**config.mk**
```make
export PLATFORM = ihp-sg13g2
export DESIGN_NAME = uart_alu_seq
export DESIGN_NICKNAME = d
export VERILOG_FILES = /design/src/rtl/uart_alu_pkg.sv /design/src/rtl/uart_byte_fifo.sv /design/src/rtl/uart_alu_seq.sv
export SDC_FILE = /design/constraint.sdc
export NUM_CORES = 1
export LEC_CHECK = 0
export BUFFER_PORTS_ARGS = -buffer_cell sg13g2_buf_4
export CORE_MARGIN = 20
export CORE_UTILIZATION = 45
export CTS_CLUSTER_DIAMETER = 100
export DETAILED_ROUTE_END_ITERATION = 16
export SYNTH_ARGS = -nofsm -noshare
export SYNTH_HDL_FRONTEND = slang
export SYNTH_HIERARCHICAL = 1
export SYNTH_SLANG_ARGS = --single-unit
```
**constraint.sdc**
```tcl
create_clock -name clk_i -period 5.6 [get_ports clk_i]
set_input_delay 0.56 -clock clk_i [delete_from_list [all_inputs] [get_ports clk_i]]
set_output_delay 0.56 -clock clk_i [all_outputs]
set_load 0.01 [all_outputs]
```
**src/rtl/uart_alu_pkg.sv**
```systemverilog
// Shared opcodes, FSM states and error codes for the UART ALU packet sequencer.
package uart_alu_pkg;

    localparam logic [7:0] OP_ECHO = 8'hEC;
    localparam logic [7:0] OP_ADD  = 8'hAD;
    localparam logic [7:0] OP_XOR  = 8'h58;

    localparam int HDR_BYTES = 4;

    typedef enum logic [2:0] {
        S_IDLE,
        S_HDR1,
        S_HDR2,
        S_HDR3,
        S_PAYLOAD,
        S_RESP,
        S_DRAIN
    } seq_state_e;

    typedef enum logic [1:0] {
        ERR_NONE     = 2'd0,
        ERR_FORMAT   = 2'd1,
        ERR_OVERFLOW = 2'd2,
        ERR_TIMEOUT  = 2'd3
    } err_code_e;

endpackage

```
**src/rtl/uart_byte_fifo.sv**
```systemverilog
// Synchronous byte FIFO with a registered head; head is valid the cycle after the first push.
// Push when full without a same-cycle pop is ignored (caller flags overflow); pop when empty is ignored.
module uart_byte_fifo #(
    parameter int DEPTH = 8
) (
    input  logic       clk,
    input  logic       rst_n,
    input  logic       push_vld,
    input  logic [7:0] push_dat,
    input  logic       pop,
    output logic       full,
    output logic       empty,
    output logic [7:0] head_dat
);

    localparam int AW = $clog2(DEPTH);
    localparam logic [AW:0] FULL_CNT = (AW + 1)'(DEPTH);
    localparam logic [AW:0] ONE_CNT  = (AW + 1)'(1);

    logic [7:0]    mem [DEPTH];
    logic [AW-1:0] wr_ptr;
    logic [AW-1:0] rd_ptr;
    logic [AW:0]   count;
    logic          do_push;
    logic          do_pop;

    assign full    = (count == FULL_CNT);
    assign empty   = (count == '0);
    assign do_pop  = pop && !empty;
    // A pop frees the slot in the same edge, so push-while-full with pop is legal.
    assign do_push = push_vld && (!full || do_pop);

    always_ff @(posedge clk) begin
        if (do_push) begin
            mem[wr_ptr] <= push_dat;
        end
    end

    always_ff @(posedge clk or negedge rst_n) begin
        if (!rst_n) begin
            wr_ptr   <= '0;
            rd_ptr   <= '0;
            count    <= '0;
            head_dat <= '0;
        end else begin
            if (do_push) begin
                wr_ptr <= wr_ptr + 1'b1;
            end
            if (do_pop) begin
                rd_ptr <= rd_ptr + 1'b1;
            end
            case ({do_push, do_pop})
                2'b10:   count <= count + 1'b1;
                2'b01:   count <= count - 1'b1;
                default: count <= count;
            endcase
            // Head register tracks the entry that will be at rd_ptr after this edge.
            if (do_pop) begin
                if (count > ONE_CNT) begin
                    head_dat <= mem[rd_ptr + 1'b1];
                end else if (do_push) begin
                    head_dat <= push_dat;
                end
            end else if (do_push && empty) begin
                head_dat <= push_dat;
            end
        end
    end

endmodule

```
**src/rtl/uart_alu_seq.sv**
```systemverilog
// Packet sequencer: parses RX command packets (echo/add/xor) and queues response bytes for UART TX.
// Echo bytes reach the FIFO one cycle after their strobe; RX has no backpressure, TX drains on valid&ready.
module uart_alu_seq #(
    parameter int FIFO_DEPTH     = 8,
    parameter int TIMEOUT_CYCLES = 500000
) (
    input  logic       clk_i,
    input  logic       rst_i,
    input  logic [7:0] rx_data_i,
    input  logic       rx_valid_i,
    output logic [7:0] tx_data_o,
    output logic       tx_valid_o,
    input  logic       tx_ready_i,
    output logic       busy_o,
    output logic       err_o,
    output logic [1:0] err_code_o
);

    import uart_alu_pkg::*;

    localparam int TW = $clog2(TIMEOUT_CYCLES + 1);
    localparam logic [TW-1:0] IDLE_LAST = TW'(TIMEOUT_CYCLES - 1);
    localparam logic [15:0] HDR_LEN = 16'(HDR_BYTES);

    seq_state_e    state;
    logic [7:0]    opcode;
    logic [7:0]    len_lo;
    logic [15:0]   remaining;
    logic [23:0]   word_sr;
    logic [31:0]   acc;
    logic [1:0]    byte_idx;
    logic [TW-1:0] idle_cnt;
    logic          push_vld;
    logic [7:0]    push_dat;

    logic          fifo_full;
    logic          fifo_empty;
    logic          pop;
    logic          overflow;
    logic [15:0]   len;
    logic [31:0]   word_next;
    logic [31:0]   acc_next;
    logic          known_op;
    logic          addxor_bad;
    logic          timeout;

    assign len        = {rx_data_i, len_lo};
    assign word_next  = {rx_data_i, word_sr};
    assign acc_next   = (opcode == OP_ADD) ? (acc + word_next) : (acc ^ word_next);
    assign known_op   = (opcode == OP_ECHO) || (opcode == OP_ADD) || (opcode == OP_XOR);
    // (len - 4) % 4 == len % 4, so the low two bits decide word alignment.
    assign addxor_bad = (opcode != OP_ECHO) && ((len < 16'd12) || (len[1:0] != 2'b00));

    assign tx_valid_o = !fifo_empty;
    assign pop        = tx_valid_o && tx_ready_i;
    assign overflow   = push_vld && fifo_full && !pop;
    assign timeout    = (state != S_IDLE) && !rx_valid_i && (idle_cnt == IDLE_LAST);
    assign busy_o     = (state != S_IDLE) || push_vld || !fifo_empty;

    uart_byte_fifo #(
        .DEPTH(FIFO_DEPTH)
    ) u_fifo (
        .clk      (clk_i),
        .rst_n    (rst_i),
        .push_vld (push_vld),
        .push_dat (push_dat),
        .pop      (pop),
        .full     (fifo_full),
        .empty    (fifo_empty),
        .head_dat (tx_data_o)
    );

    always_ff @(posedge clk_i or negedge rst_i) begin
        if (!rst_i) begin
            state      <= S_IDLE;
            opcode     <= '0;
            len_lo     <= '0;
            remaining  <= '0;
            word_sr    <= '0;
            acc        <= '0;
            byte_idx   <= '0;
            idle_cnt   <= '0;
            push_vld   <= 1'b0;
            push_dat   <= '0;
            err_o      <= 1'b0;
            err_code_o <= ERR_NONE;
        end else begin
            push_vld <= 1'b0;
            err_o    <= overflow;
            if (overflow) begin
                err_code_o <= ERR_OVERFLOW;
            end

            if (state == S_IDLE || rx_valid_i) begin
                idle_cnt <= '0;
            end else begin
                idle_cnt <= idle_cnt + 1'b1;
            end

            if (timeout) begin
                state      <= S_IDLE;
                acc        <= '0;
                err_o      <= 1'b1;
                err_code_o <= ERR_TIMEOUT;
            end else begin
                case (state)
                    S_IDLE: if (rx_valid_i) begin
                        opcode <= rx_data_i;
                        state  <= S_HDR1;
                    end
                    S_HDR1: if (rx_valid_i) begin
                        state <= S_HDR2;
                    end
                    S_HDR2: if (rx_valid_i) begin
                        len_lo <= rx_data_i;
                        state  <= S_HDR3;
                    end
                    S_HDR3: if (rx_valid_i) begin
                        remaining <= len - HDR_LEN;
                        byte_idx  <= '0;
                        acc       <= '0;
                        if (!known_op || (len < HDR_LEN) || addxor_bad) begin
                            err_o      <= 1'b1;
                            err_code_o <= ERR_FORMAT;
                            // Only drain when there is payload to swallow.
                            state      <= (len > HDR_LEN) ? S_DRAIN : S_IDLE;
                        end else if (len == HDR_LEN) begin
                            state <= S_IDLE;
                        end else begin
                            state <= S_PAYLOAD;
                        end
                    end
                    S_PAYLOAD: if (rx_valid_i) begin
                        remaining <= remaining - 1'b1;
                        if (opcode == OP_ECHO) begin
                            push_vld <= 1'b1;
                            push_dat <= rx_data_i;
                            if (remaining == 16'd1) begin
                                state <= S_IDLE;
                            end
                        end else begin
                            word_sr  <= word_next[31:8];
                            byte_idx <= byte_idx + 1'b1;
                            if (byte_idx == 2'd3) begin
                                acc <= acc_next;
                            end
                            // byte_idx wraps back to 0 here, ready to index RESP bytes.
                            if (remaining == 16'd1) begin
                                state <= S_RESP;
                            end
                        end
                    end
                    S_RESP: begin
                        push_vld <= 1'b1;
                        push_dat <= acc[{byte_idx, 3'b000} +: 8];
                        byte_idx <= byte_idx + 1'b1;
                        if (byte_idx == 2'd3) begin
                            state <= S_IDLE;
                        end
                        if (rx_valid_i) begin
                            err_o      <= 1'b1;
                            err_code_o <= ERR_TIMEOUT;
                        end
                    end
                    S_DRAIN: if (rx_valid_i) begin
                        remaining <= remaining - 1'b1;
                        if (remaining == 16'd1) begin
                            state <= S_IDLE;
                        end
                    end
                    default: state <= S_IDLE;
                endcase
            end
        end
    end

endmodule

```
# --- Yosys cells after proc, flatten, opt, wreduce, memory -nomap -nowiden ---
# Memory sizes are Yosys's and may differ from the RTL's.
# Cells that the tools add are included.
op_classes:
  n_lt_le_gt_ge: 4
  muxes: 55
  eq_ne: 33
  shift: 1
  n_addsub: 9
  reduce_logical: 43
  n_bitwise: 3
ops:
  columns: ["cell", "count"]
  rows:
  - ["$mux W32", 6]
  - ["$pmux W32 S2", 1]
  - ["$mux W8", 6]
  - ["$mux W3", 14]
  - ["$add A32 B32 Y32", 1]
  - ["$mux W16", 2]
  - ["$pmux W16 S2", 1]
  - ["$shiftx A32 B6 Y8", 1]
  - ["$xor A32 B32 Y32", 1]
  - ["$ne A3 B3 Y1 const B", 9]
  - ["$pmux W3 S7", 1]
  - ["$add A19 B1 Y19 const B", 1]
  - ["$eq A19 B19 Y1 const B", 1]
  - ["$mux W19", 1]
  - ["$eq A16 B1 Y1 const B", 1]
  - ["$eq A16 B3 Y1 const B", 1]
  - ["$eq A8 B8 Y1 const B", 2]
  - ["$gt A16 B3 Y1 const B", 1]
  - ["$lt A16 B3 Y1 const B", 1]
  - ["$lt A16 B4 Y1 const B", 1]
  - ["$mux W2", 8]
  - ["$pmux W8 S2", 1]
  - ["$sub A16 B1 Y16 const B", 1]
  - ["$sub A16 B3 Y16 const B", 1]
  - ["other kinds (36)", 84]
totals:
  out_inout_bits: 13
  wordCells: 165
  input_bits: 12
  n_memories: 1
  regBits: 142
  ramBits: 64
memory_table:
  columns: ["name", "depth", "width", "read_ports", "rd_ports_with_merged_regs", "wr", "line_no", "source"]
  rows:
  - ["u_fifo.mem", 8, 8, 1, 0, 1, "uart_byte_fifo.sv:20", "logic [7:0] mem [DEPTH];"]

# --- Logic depth before layout (Yosys ltp) ---
# Gate-level depths: netlist of the first run.
logic_depth:
  word_depth: 10
  depth_mapped: 16

# --- Cells and area by module ---
# The synthesis of the first run kept the hierarchy.
by_module_without_submodules:
  columns: ["mod", "n_inst", "cells_per_inst", "area_per_inst_um2"]
  rows:
  - ["uart_alu_seq", 1, 932, 14487.6]
  - ["uart_byte_fifo", 1, 323, 7388.0]

# --- Worst setup path before layout of the first run ---
# Ideal clock, no wire load.
synth_timing:
  path_type: "register to register"
  startpoint: "register word_sr[0]"
  endpoint: "register acc[29]"
  arrival_ns: 1.881
  n_path_buf: 2
  setup_slack_ns: 3.591
  stages_incl_launch_ff: 16
  period_less_slack_ns: 2.009
  setup_ns: 0.128
  cell_sequence: "dfrbpq_1 -> buf_16 -> a21oi_2 -> o21ai_1 -> a221oi_1 -> o21ai_1 -> or4_1 -> a221oi_1 -> o21ai_1 -> a221oi_1 -> or3_1 -> buf_8 -> nor2_1 -> xnor2_1 -> or3_1 -> o21ai_1"
synth_via:
  elab_chain_len: 7
synth_rtl:
  columns: ["item", "line_no", "source"]
  rows:
  - ["start, declared", "uart_alu_seq.sv:29", "logic [23:0] word_sr;"]
  - ["start signal, assigned", "uart_alu_seq.sv:142", "word_sr <= word_next[31:8];"]
  - ["$add A32 B32 Y32", "uart_alu_seq.sv:49", "assign acc_next = (opcode == OP_ADD) ? (acc + word_next) : (acc ^ word_next);"]
  - ["$mux W32", "uart_alu_seq.sv:49", null]
  - ["$mux W32", "uart_alu_seq.sv:144", "if (byte_idx == 2'd3) begin"]
  - ["$mux W32", "uart_alu_seq.sv:135", "if (opcode == OP_ECHO) begin"]
  - ["$mux W32", "uart_alu_seq.sv:133", "S_PAYLOAD: if (rx_valid_i) begin"]
  - ["$pmux W32 S2", "uart_alu_seq.sv:106", "case (state)"]
  - ["$mux W32", "uart_alu_seq.sv:100", "if (timeout) begin"]
  - ["end signal, assigned", "uart_alu_seq.sv:145", "acc <= acc_next;"]
  - ["end, declared", "uart_alu_seq.sv:30", "logic [31:0] acc;"]
# No other way between the ends. The select of a mux whose other input is x is not followed.
# A chain may end at the register's enable or synchronous reset.

# --- Worst setup path in the final report of the first run ---
layout_timing:
  startpoint: "register opcode[3]"
  endpoint: "register acc[15]"
layout_via:
  elab_chain_len: 7
  elab_cells_between_ends: 10
  classes_between: "eq/ne (3); mux (6); reduce/logical (1)"
layout_rtl:
  columns: ["item", "line_no", "source"]
  rows:
  - ["start, declared", "uart_alu_seq.sv:26", "logic [7:0] opcode;"]
  - ["start signal, assigned", "uart_alu_seq.sv:108", "opcode <= rx_data_i;"]
  - ["$eq A8 B8 Y1", "uart_alu_seq.sv:49", null]
  - ["$mux W32", "uart_alu_seq.sv:49", null]
  - ["$mux W32", "uart_alu_seq.sv:144", null]
  - ["$mux W32", "uart_alu_seq.sv:135", null]
  - ["$mux W32", "uart_alu_seq.sv:133", null]
  - ["$pmux W32 S2", "uart_alu_seq.sv:106", null]
  - ["$mux W32", "uart_alu_seq.sv:100", null]
# Parallel ways exist; a longest one is shown, timed or not. The select of a mux whose other input is x is not followed.

==> flow_metrics.env, run 1 <==
export IMPL_arrival_ps=2580
export IMPL_die_x_microns=260
export IMPL_min_path_cells=2
export IMPL_h_tree_depth=2
export IMPL_status="finished clean"
export IMPL_final_common_cell="dfrbpq_1"
export IMPL_final_cells=1353
export IMPL_cts_setup_buffers=0
export IMPL_drc=0
export IMPL_min_path_type="reg -> reg"
export IMPL_path_depth=9
export IMPL_numCtsBuffers=31
export IMPL_cts_sinks=206
export IMPL_metal3_length_mm=17.0
export IMPL_wl_metal4_microns=832
export IMPL_netlist_instances=1255
export IMPL_routed_via_density=6.58
export IMPL_min_period_ps=2390
export IMPL_die_y_microns=260
export IMPL_grt_pass1_vias=9217
export IMPL_switching_share_pct=25.8
export IMPL_slew_headroom_pct=59.4
export IMPL_clock_skew_final_ps=12.4
export IMPL_avgSynthCellArea_sq_um=17.4
export IMPL_rsz0062_at_grt="false"
export IMPL_synthTopCellsByArea="dfrbpq_1 46%, mux2_1 11%, o21ai_1 4.3%, nor2_1 3.3%, mux4_1 3.1%"
export IMPL_metal2Wirelength_mm=19.2
export IMPL_tritoncts="done"
export IMPL_num_vias=8902
export IMPL_drt_initial_drc_count=403
export IMPL_synth_top_area_share_pct=46.1
export IMPL_slew_viol_final=0
export IMPL_root_buffer="buf_8"
export IMPL_gr_total_overflow=0
export IMPL_cpMaxStageDelayCell="nor2_1"
export IMPL_nWellTaps=0
export IMPL_power_internal_mw=4.50
export IMPL_critPathLaunchType="register"
export IMPL_synth_warnings=4
export IMPL_pwr_share_clk_pct=20.0
export IMPL_r2r_cells=9
export IMPL_synthDistinctLibCells=39
export IMPL_grt_antenna_before_repair=0
export IMPL_mostFrequentLayoutCells="206 x dfrbpq_1, 136 x mux2_1, 104 x o21ai_1, 99 x nor2_1, 97 x buf_1"
export IMPL_cpPeakStageDelay_ps=430
export IMPL_tns_ps=0
export IMPL_endpoint_kind="register"
export IMPL_power_density_mw_per_mm2=257
export IMPL_crit_buf_inv=2
export IMPL_combPwrFrac_pct=27.3
export IMPL_grt_pass1_wl_mm=60.0
export IMPL_ant_nets=0
export IMPL_syn_cell_area_sq_mm=0.0219
export IMPL_pin_count=25
export IMPL_critical_path_required_ps=5790
export IMPL_placed_cells=1319
export IMPL_critPathTopFamily="simple AND/OR/NAND/NOR gates"
export IMPL_drv_fanout=0
export IMPL_path_cells="nor2b_1 > nand4_1 > nor4_1 > a221oi_1 > nor2_1 > buf_1 > buf_1 > a21o_1 > a21o_1"
export IMPL_dp_hpwl_mm=28.1
export IMPL_synthToLayoutAreaGrowth_pct=7.86
export IMPL_firstDrtPassIters=5
export IMPL_cts_hold_buf=0
export IMPL_crit_type="reg -> reg"
export IMPL_routed_wirelength_mm=37.1
export IMPL_yosys_register_bits=206
export IMPL_cts_buffer_depth=3
export IMPL_clk_pin_slew_ps=30
export IMPL_seq_power_share_pct=52.6
export IMPL_period_share_pct=42.7
export IMPL_maxCapViolations=0
export IMPL_setup_violations=0
export IMPL_finalHoldViolCount=0
export IMPL_power_leakage_nw=1640
export IMPL_power_mw=6.07
export IMPL_rows=57
export IMPL_synth_largest_area_cell="dfrbpq_1"
export IMPL_fmax_mhz=418
export IMPL_drive_above_1_share_pct=5.32
export IMPL_nets=1364
export IMPL_gp_congestion=0.471
export IMPL_grtUsageTotal_pct=7.19
export IMPL_p_sw_mw=1.57
export IMPL_vdd_ir_drop_max_v=0.00310
export IMPL_initial_core_util_pct=46.1
export IMPL_antenna_cells=0
export IMPL_wire_per_inst_microns=27.4
export IMPL_place_port_buffers=24
export IMPL_post_cts_resized=0
export IMPL_worstPathMaxFanout=8
export IMPL_worstMarginPinSlew_ps=1020
export IMPL_r2r_slack_ps=3210
export IMPL_clk_latency_ps=310
export IMPL_core_area_sq_mm=0.0475
export IMPL_grt_max_degree=9
export IMPL_die_area_sq_mm=0.0679
export IMPL_yosysSeqAreaShare_pct=46.1
==> state kept, by name, indices dropped and copies added, names as in the netlist <==
name / count
u_fifo/mem: 64
acc: 32
word_sr: 24
idle_cnt: 19
remaining: 16
len_lo: 8
opcode: 8
push_dat: 8
u_fifo/head_dat: 8
u_fifo/count: 4
state: 3
u_fifo/rd_ptr: 3
u_fifo/wr_ptr: 3
byte_idx: 2
err_code_o: 2
err_o: 1
push_vld: 1
==> tightest hold or removal path: stages (launching register included) <==
cell	delay, ps
dfrbpq_1	170
o21ai_1	40
nand2_1	40
==> power groups by stage <==
stage,Sequential (mW),Combinational [mW],Clock (mW)
floorplan,3.00,1.52,0
global placement,3.20,1.62,0
detailed placement,3.21,1.65,0
CTS,3.20,1.66,1.23
global route,3.26,1.83,1.28
finish,3.19,1.66,1.21
==> cell families (layout without fill, tap and decap cells) <==
logic type | after synthesis | in the layout | share of synthesized area, %
flip-flops | 206 | 206 | 46.1
AO/OA/AOI/OAI | 236 | 236 | 10.9
multiplexers | 154 | 154 | 14.4
XOR/XNOR | 71 | 71 | 4.71
buffers and inverters | 172 | 207 | 6.73
AND/OR/NAND/NOR | 415 | 415 | 17.0
other | 1 | 64 | 0.0332
==> per-layer routing <==
metal | vias up | track usage [%] | part of all wire (%)
Metal5 | - | 0 | 0.024
Metal4 | 2 | 0 | 2.2
Metal3 | 136 | 12.0 | 46
Metal2 | 4115 | 17.3 | 52
Metal1 | 4649 | - | -
==> through the flow <==
| stage | hold WS (ps) | utilization [%] | cell area, sq um | setup slack, ps |
|---|---|---|---|---|
| 2_1_floorplan | 269 | - | 22300 | 3590 |
| 3_3_place_gp | 287 | 46.8 | 22200 | 3310 |
| 3_5_place_dp | 285 | 46.8 | 22200 | 3240 |
| 4_1_cts | 298 | 49.7 | 23600 | 3240 |
| 5_1_grt | 315 | 49.7 | 23600 | 2970 |
| 6_report | 291 | 49.7 | 23600 | 3210 |
==> layout make-up <==
cell class,count,area (sq um)
fillers,2621,23900
tie cells,64,464
repair buffers,121,1050
inverters,52,287
flip-flops and latches,206,10100
clock inverters,1,7.26
multi-input cells,876,10300
clock buffers,33,1390
==> synthesized netlist by cell type (all sizes together) <==
cell	n
dfrbpq	206
o21ai	104
buf	120
xnor2	47
nor2b	25
inv	52
a221oi	19
and2	33
a21oi	66
and3	5
nand3b	21
nand4	21
or2	15
or3	12
nand3	30
and4	1
xor2	24
mux2	136
nor2	100
mux4	18
or4	3
tiehi	1
nor4	18
nand2b	17
nand2	84
nor3	30
a22oi	17
a21o	30
==> worst paths after layout <==
path	startpoint	endpoint
worst max-delay path	opcode[3]	acc[15]
worst min-delay path	remaining[8]	remaining[8]
worst max register to register	opcode[3]	acc[15]
worst min register to register	remaining[8]	remaining[8]
max in group asynchronous	rst_i	word_sr[17]
min in group asynchronous	rst_i	remaining[8]
Power figures use the tool's default switching activity.
==> run 2: changes to the inputs <==
==> constraint.sdc (replaced) <==
create_clock -name clk_i -period 2 [get_ports clk_i]
set_input_delay 0.2 -clock clk_i [delete_from_list [all_inputs] [get_ports clk_i]]
set_output_delay 0.2 -clock clk_i [all_outputs]
set_load 0.01 [all_outputs]
==> flow_metrics.env, run 2 (synthesized netlist as in run 1, its figures left out) <==
export IMPL_grt_pass1_vias=9603
export IMPL_rsz0062_at_grt="true"
export IMPL_maxCapViolations=0
export IMPL_initial_core_util_pct=46.1
export IMPL_vdd_ir_drop_max_v=0.00780
export IMPL_grt_max_degree=9
export IMPL_pwr_share_clk_pct=19.6
export IMPL_rows=57
export IMPL_grtUsageTotal_pct=7.62
export IMPL_period_share_pct=105
export IMPL_min_period_ps=2110
export IMPL_wire_per_inst_microns=27.2
export IMPL_routed_via_density=6.37
export IMPL_nWellTaps=0
export IMPL_metal2Wirelength_mm=20.5
export IMPL_worstPathMaxFanout=4
export IMPL_final_cells=1457
export IMPL_drt_initial_drc_count=465
export IMPL_root_buffer="buf_8"
export IMPL_num_vias=9286
export IMPL_top_regs="u_fifo/mem (64), acc (32), word_sr (24)"
export IMPL_switching_share_pct=26.3
export IMPL_arrival_ps=2290
export IMPL_mostFrequentLayoutCells="201 x dfrbpq_1, 175 x buf_1, 136 x mux2_1, 104 x o21ai_1, 93 x nor2_1"
export IMPL_antenna_cells=0
export IMPL_die_x_microns=260
export IMPL_wl_metal4_mm=1.15
export IMPL_h_tree_depth=2
export IMPL_clk_latency_ps=310
export IMPL_placed_cells=1409
export IMPL_placed_area_sq_mm=0.0229
export IMPL_cts_sinks=206
export IMPL_design_area_sq_mm=0.0246
export IMPL_endpoint_kind="register"
export IMPL_slew_viol_final=0
export IMPL_clk_pin_slew_ps=30
export IMPL_drv_fanout=0
export IMPL_gr_total_overflow=0
export IMPL_routed_wirelength_mm=39.6
export IMPL_fmax_mhz=474
export IMPL_setup_violations=8
export IMPL_die_area_sq_mm=0.0679
export IMPL_firstDrtPassIters=4
export IMPL_slew_headroom_pct=75.7
export IMPL_power_leakage_nw=1580
export IMPL_grt_pass1_wl_mm=63.1
export IMPL_final_common_cell="dfrbpq_1"
export IMPL_critical_path_required_ps=2180
export IMPL_power_internal_mw=12.8
export IMPL_largest_register_ffs=64
export IMPL_clock_skew_final_ps=11.1
export IMPL_core_area_sq_mm=0.0475
export IMPL_fin_util_pct=51.8
export IMPL_drive_above_1_share_pct=8.72
export IMPL_drc=0
export IMPL_cts_buffer_depth=3
export IMPL_hold_ws_ps=115
export IMPL_regMostFlops="u_fifo/mem"
export IMPL_tritoncts="done"
export IMPL_finalWorstSetupSlack_ps=-108
export IMPL_status="finished, violations left"
export IMPL_violations="setup timing"
export IMPL_grt_antenna_before_repair=0
export IMPL_place_port_buffers=24
export IMPL_cts_hold_buf=0
export IMPL_pin_count=25
export IMPL_critPathLaunchType="register"
export IMPL_p_sw_mw=4.59
export IMPL_worstMarginPinSlew_ps=610
export IMPL_metal3_length_mm=17.9
export IMPL_seq_power_share_pct=50.2
export IMPL_min_path_type="in -> async"
export IMPL_synthToLayoutAreaGrowth_pct=12.3
export IMPL_die_y_microns=260
export IMPL_gp_congestion=0.470
export IMPL_numCtsBuffers=31
export IMPL_power_mw=17.4
export IMPL_combPwrFrac_pct=30.2
export IMPL_power_density_mw_per_mm2=709
export IMPL_nets=1467
export IMPL_ant_nets=0
export IMPL_dp_hpwl_mm=30.1
export IMPL_crit_type="reg -> reg"
export IMPL_finalHoldViolCount=0
run 2: path summary, 6_finish.rpt:
path | start | endpoint | slack [ps] | cells after the start
min reg2reg | err_code_o[0] | err_code_o[0] | 290 | 2
max in group asynchronous | rst_i | push_dat[7] | 1230 | 4
max reg2reg | acc[0] | acc[29] | -110 | 14
min in group clk_i | rx_data_i[4] | len_lo[4] | 120 | 2
min | rst_i | remaining[7] | 120 | 1
max | acc[0] | acc[29] | -110 | 14
run 2: worst max-delay path, stage by stage, from the launching register on:
cell and delay (ps):
dfrbpq_2 190, a21oi_2 70, o21ai_1 90, a221oi_1 200, o21ai_1 150, buf_1 110
or4_1 190, a221oi_1 190, o21ai_1 120, a221oi_1 160, or3_1 160, nor2_1 50
xnor2_1 120, or3_1 140, o21ai_1 40
run 2: power by group through the flow:
stage / logic, mW / clock network, mW / registers, mW
3_5_place_dp: 5.12 / 0 / 8.80
2_1_floorplan: 4.26 / 0 / 8.40
6_report: 5.26 / 3.41 / 8.76
3_3_place_gp: 5.01 / 0 / 8.76
4_1_cts: 5.20 / 3.44 / 8.75
5_1_grt: 5.77 / 3.59 / 8.92
run 2: area by class of cell:
type / instances / area, sq um
fill: 2613 / 22900
clock buffer: 33 / 1390
multi-input combinational: 876 / 10400
timing repair buffer: 224 / 1880
clock inverter: 2 / 10.9
tie: 64 / 464
inverter: 52 / 287
sequential: 206 / 10100
run 2: what timing repair did:
action,CTS,global route
setup buffers,6,7
endpoints found under the setup margin,13,36
resized for setup,9,27
pin swaps,16,18
gates cloned,0,0
run 2: per-stage QoR:
| step | setup slack, ps | setup TNS, ps |
|---|---|---|
| floorplan | 8.92 | 0 |
| global placement | -29.8 | -117 |
| detailed placement | -78.1 | -520 |
| CTS | -57.5 | -212 |
| global route | -257 | -2920 |
| finish | -108 | -495 |
run 2: per-layer routing:
layer	share of wire [%]	GRT usage [%]	up-vias
Metal1	-	-	4878
Metal5	0	0	-
Metal3	45	12.7	170
Metal2	52	18.3	4238
Metal4	2.9	0.114	0
==> run 3: changes to the inputs <==
--- a/config.mk
+++ b/config.mk
@@ -6,10 +6,12 @@
 export NUM_CORES = 1
 export LEC_CHECK = 0
 export BUFFER_PORTS_ARGS = -buffer_cell sg13g2_buf_4
-export CORE_MARGIN = 20
-export CORE_UTILIZATION = 45
+export CELL_PAD_IN_SITES_DETAIL_PLACEMENT = 1
+export CELL_PAD_IN_SITES_GLOBAL_PLACEMENT = 1
+export CORE_UTILIZATION = 47
 export CTS_CLUSTER_DIAMETER = 100
 export DETAILED_ROUTE_END_ITERATION = 16
+export PLACE_DENSITY_LB_ADDON = 0.1
 export SYNTH_ARGS = -nofsm -noshare
 export SYNTH_HDL_FRONTEND = slang
 export SYNTH_HIERARCHICAL = 1
==> flow_metrics.env, run 3 (synthesized netlist as in run 1, its figures left out) <==
export IMPL_clk_pin_slew_ps=30
export IMPL_place_port_buffers=24
export IMPL_synthToLayoutAreaGrowth_pct=13.4
export IMPL_min_period_ps=2120
export IMPL_grt_max_degree=9
export IMPL_r2r_end="acc[30]"
export IMPL_grtUsageTotal_pct=9.28
export IMPL_pin_count=25
export IMPL_critPathTopFamily="compound AO/OA/AOI/OAI gates"
export IMPL_antenna_cells=0
export IMPL_top_regs="u_fifo/mem (64), acc (32), word_sr (24)"
export IMPL_path_cells="a21oi_2 > o21ai_1 > a221oi_1 > o21ai_1 > buf_2 > or4_1 > a221oi_1 > o21ai_1 > a221oi_1 > or3_1 > buf_2 > a21oi_2 > nor2_2 > xnor2_1 > o21ai_1"
export IMPL_drc=0
export IMPL_ant_nets=0
export IMPL_num_vias=9374
export IMPL_drt_initial_drc_count=477
export IMPL_critPathLaunchType="register"
export IMPL_r2r_slack_ps=-120
export IMPL_final_common_cell="dfrbpq_1"
export IMPL_metal2Wirelength_mm=24.6
export IMPL_endpoint_kind="register"
export IMPL_fillers=2897
export IMPL_cpPeakStageDelay_ps=230
export IMPL_maxCapViolations=0
export IMPL_h_tree_depth=2
export IMPL_status="finished, violations left"
export IMPL_nets=1488
export IMPL_path_common_cell="o21ai_1"
export IMPL_rsz0062_at_grt="true"
export IMPL_tritoncts="done"
export IMPL_metal3_length_mm=18.9
export IMPL_violations="setup timing"
export IMPL_crit_buf_inv=2
export IMPL_largest_register_ffs=64
export IMPL_worstPathMaxFanout=4
export IMPL_final_cells=1477
export IMPL_worstMarginPinSlew_ps=733
export IMPL_cts_sinks=206
export IMPL_die_x_microns=251
export IMPL_finalHoldViolCount=0
export IMPL_fmax_mhz=472
export IMPL_min_path_type="in -> async"
export IMPL_slew_viol_final=0
export IMPL_path_depth=15
export IMPL_wire_per_inst_microns=29.9
export IMPL_clock_skew_final_ps=12.0
export IMPL_nWellTaps=0
export IMPL_cts_buffer_depth=3
export IMPL_hold_ws_ps=120
export IMPL_clk_latency_ps=310
export IMPL_period_share_pct=106
export IMPL_core_area_sq_mm=0.0455
export IMPL_die_y_microns=251
export IMPL_wl_metal4_microns=729
export IMPL_drv_fanout=0
export IMPL_root_buffer="buf_8"
export IMPL_r2r_start="acc[0]"
export IMPL_firstDrtPassIters=4
export IMPL_critical_path_required_ps=2180
export IMPL_mostFrequentLayoutCells="196 x dfrbpq_1, 191 x buf_1, 136 x mux2_1, 104 x o21ai_1, 91 x nor2_1"
export IMPL_arrival_ps=2300
export IMPL_vdd_ir_drop_max_v=0.00834
export IMPL_rows=56
export IMPL_finalWorstSetupSlack_ps=-120
export IMPL_routed_wirelength_mm=44.2
export IMPL_gr_total_overflow=0
export IMPL_initial_core_util_pct=48.1
export IMPL_grt_pass1_vias=10000
export IMPL_regMostFlops="u_fifo/mem"
export IMPL_power_density_mw_per_mm2=711
export IMPL_grt_antenna_before_repair=0
export IMPL_crit_type="reg -> reg"
export IMPL_dp_hpwl_mm=33.7
export IMPL_r2r_cells=15
export IMPL_die_area_sq_mm=0.0629
export IMPL_routed_via_density=6.35
export IMPL_grt_pass1_wl_mm=69.0
export IMPL_drive_above_1_share_pct=9.61
export IMPL_slew_headroom_pct=70.8
export IMPL_power_leakage_nw=1310
export IMPL_setup_violations=11
export IMPL_critPathLaunch="acc[0]"
export IMPL_cpMaxStageDelayCell="a221oi_1"
export IMPL_numCtsBuffers=31
export IMPL_placed_cells=1423
export IMPL_gp_congestion=0.460
export IMPL_tns_ps=-764
[run 3: cell count changes in the layout (fill, tap and decap cells not counted), moves of 2 or more]
cell,before,now
nor2_2,7,9
buf_1,175,191
inv_1,52,49
a21oi_2,14,11
and2_2,1,3
nor2_1,93,91
dfrbpq_2,5,10
a21oi_1,52,55
dfrbpq_1,201,196
inv_2,2,4
buf_8,6,10
and2_1,32,30
[run 3: how the worst max path moves through the flow]
stage / to / slack [ps]
2_1_floorplan: acc[29] / 9
3_3_place_gp: acc[29] / -20
3_5_place_dp: acc[19] / -120
4_1_cts: acc[31] / -50
5_1_grt: acc[31] / -240
6_report: acc[30] / -120
[run 3: timing repair]
action / CTS / global route
resized for setup: 13 / 39
pin swaps: 17 / 44
endpoints found under the setup margin: 13 / 25
hold buffers: 0 / 0
setup buffers: 6 / 16
[run 3: per-stage QoR]
step | power, mW | instance area, sq um | worst slack [ps] | utilization, %
finish | 17.6 | 24800 | -120 | 54.5
global route | 18.5 | 24800 | -243 | 54.5
CTS | 17.6 | 24500 | -51.4 | 53.9
detailed placement | 14.1 | 23000 | -120 | 50.6
global placement | 13.9 | 23000 | -21.9 | 50.6
floorplan | 12.7 | 22300 | 8.92 | -
[run 3: final cells by class]
| class | instances | area [sq um] | share of cell area (%) |
|---|---|---|---|
| repair buffers | 245 | 2100 | 8.47 |
| clock inverters | 1 | 7.26 | 0.0292 |
| flip-flops and latches | 206 | 10100 | 40.7 |
| tie cells | 64 | 464 | 1.87 |
| multi-input cells | 876 | 10500 | 42.1 |
| inverters | 52 | 288 | 1.16 |
| clock buffers | 33 | 1390 | 5.59 |
[run 3: power by group]
part / internal (mW) / switching [mW] / total [mW]
Clock: 2.21 / 1.22 / 3.43
Combinational: 2.83 / 2.54 / 5.38
Sequential: 7.89 / 0.953 / 8.84
Total: 12.9 / 4.72 / 17.6
[run 3: routing by layer]
| layer | global-route usage, % | share of wire, % |
|---|---|---|
| Metal2 | 23.5 | 56 |
| Metal3 | 14.5 | 43 |
| Metal4 | 0 | 1.7 |
| Metal5 | 0 | 0 |
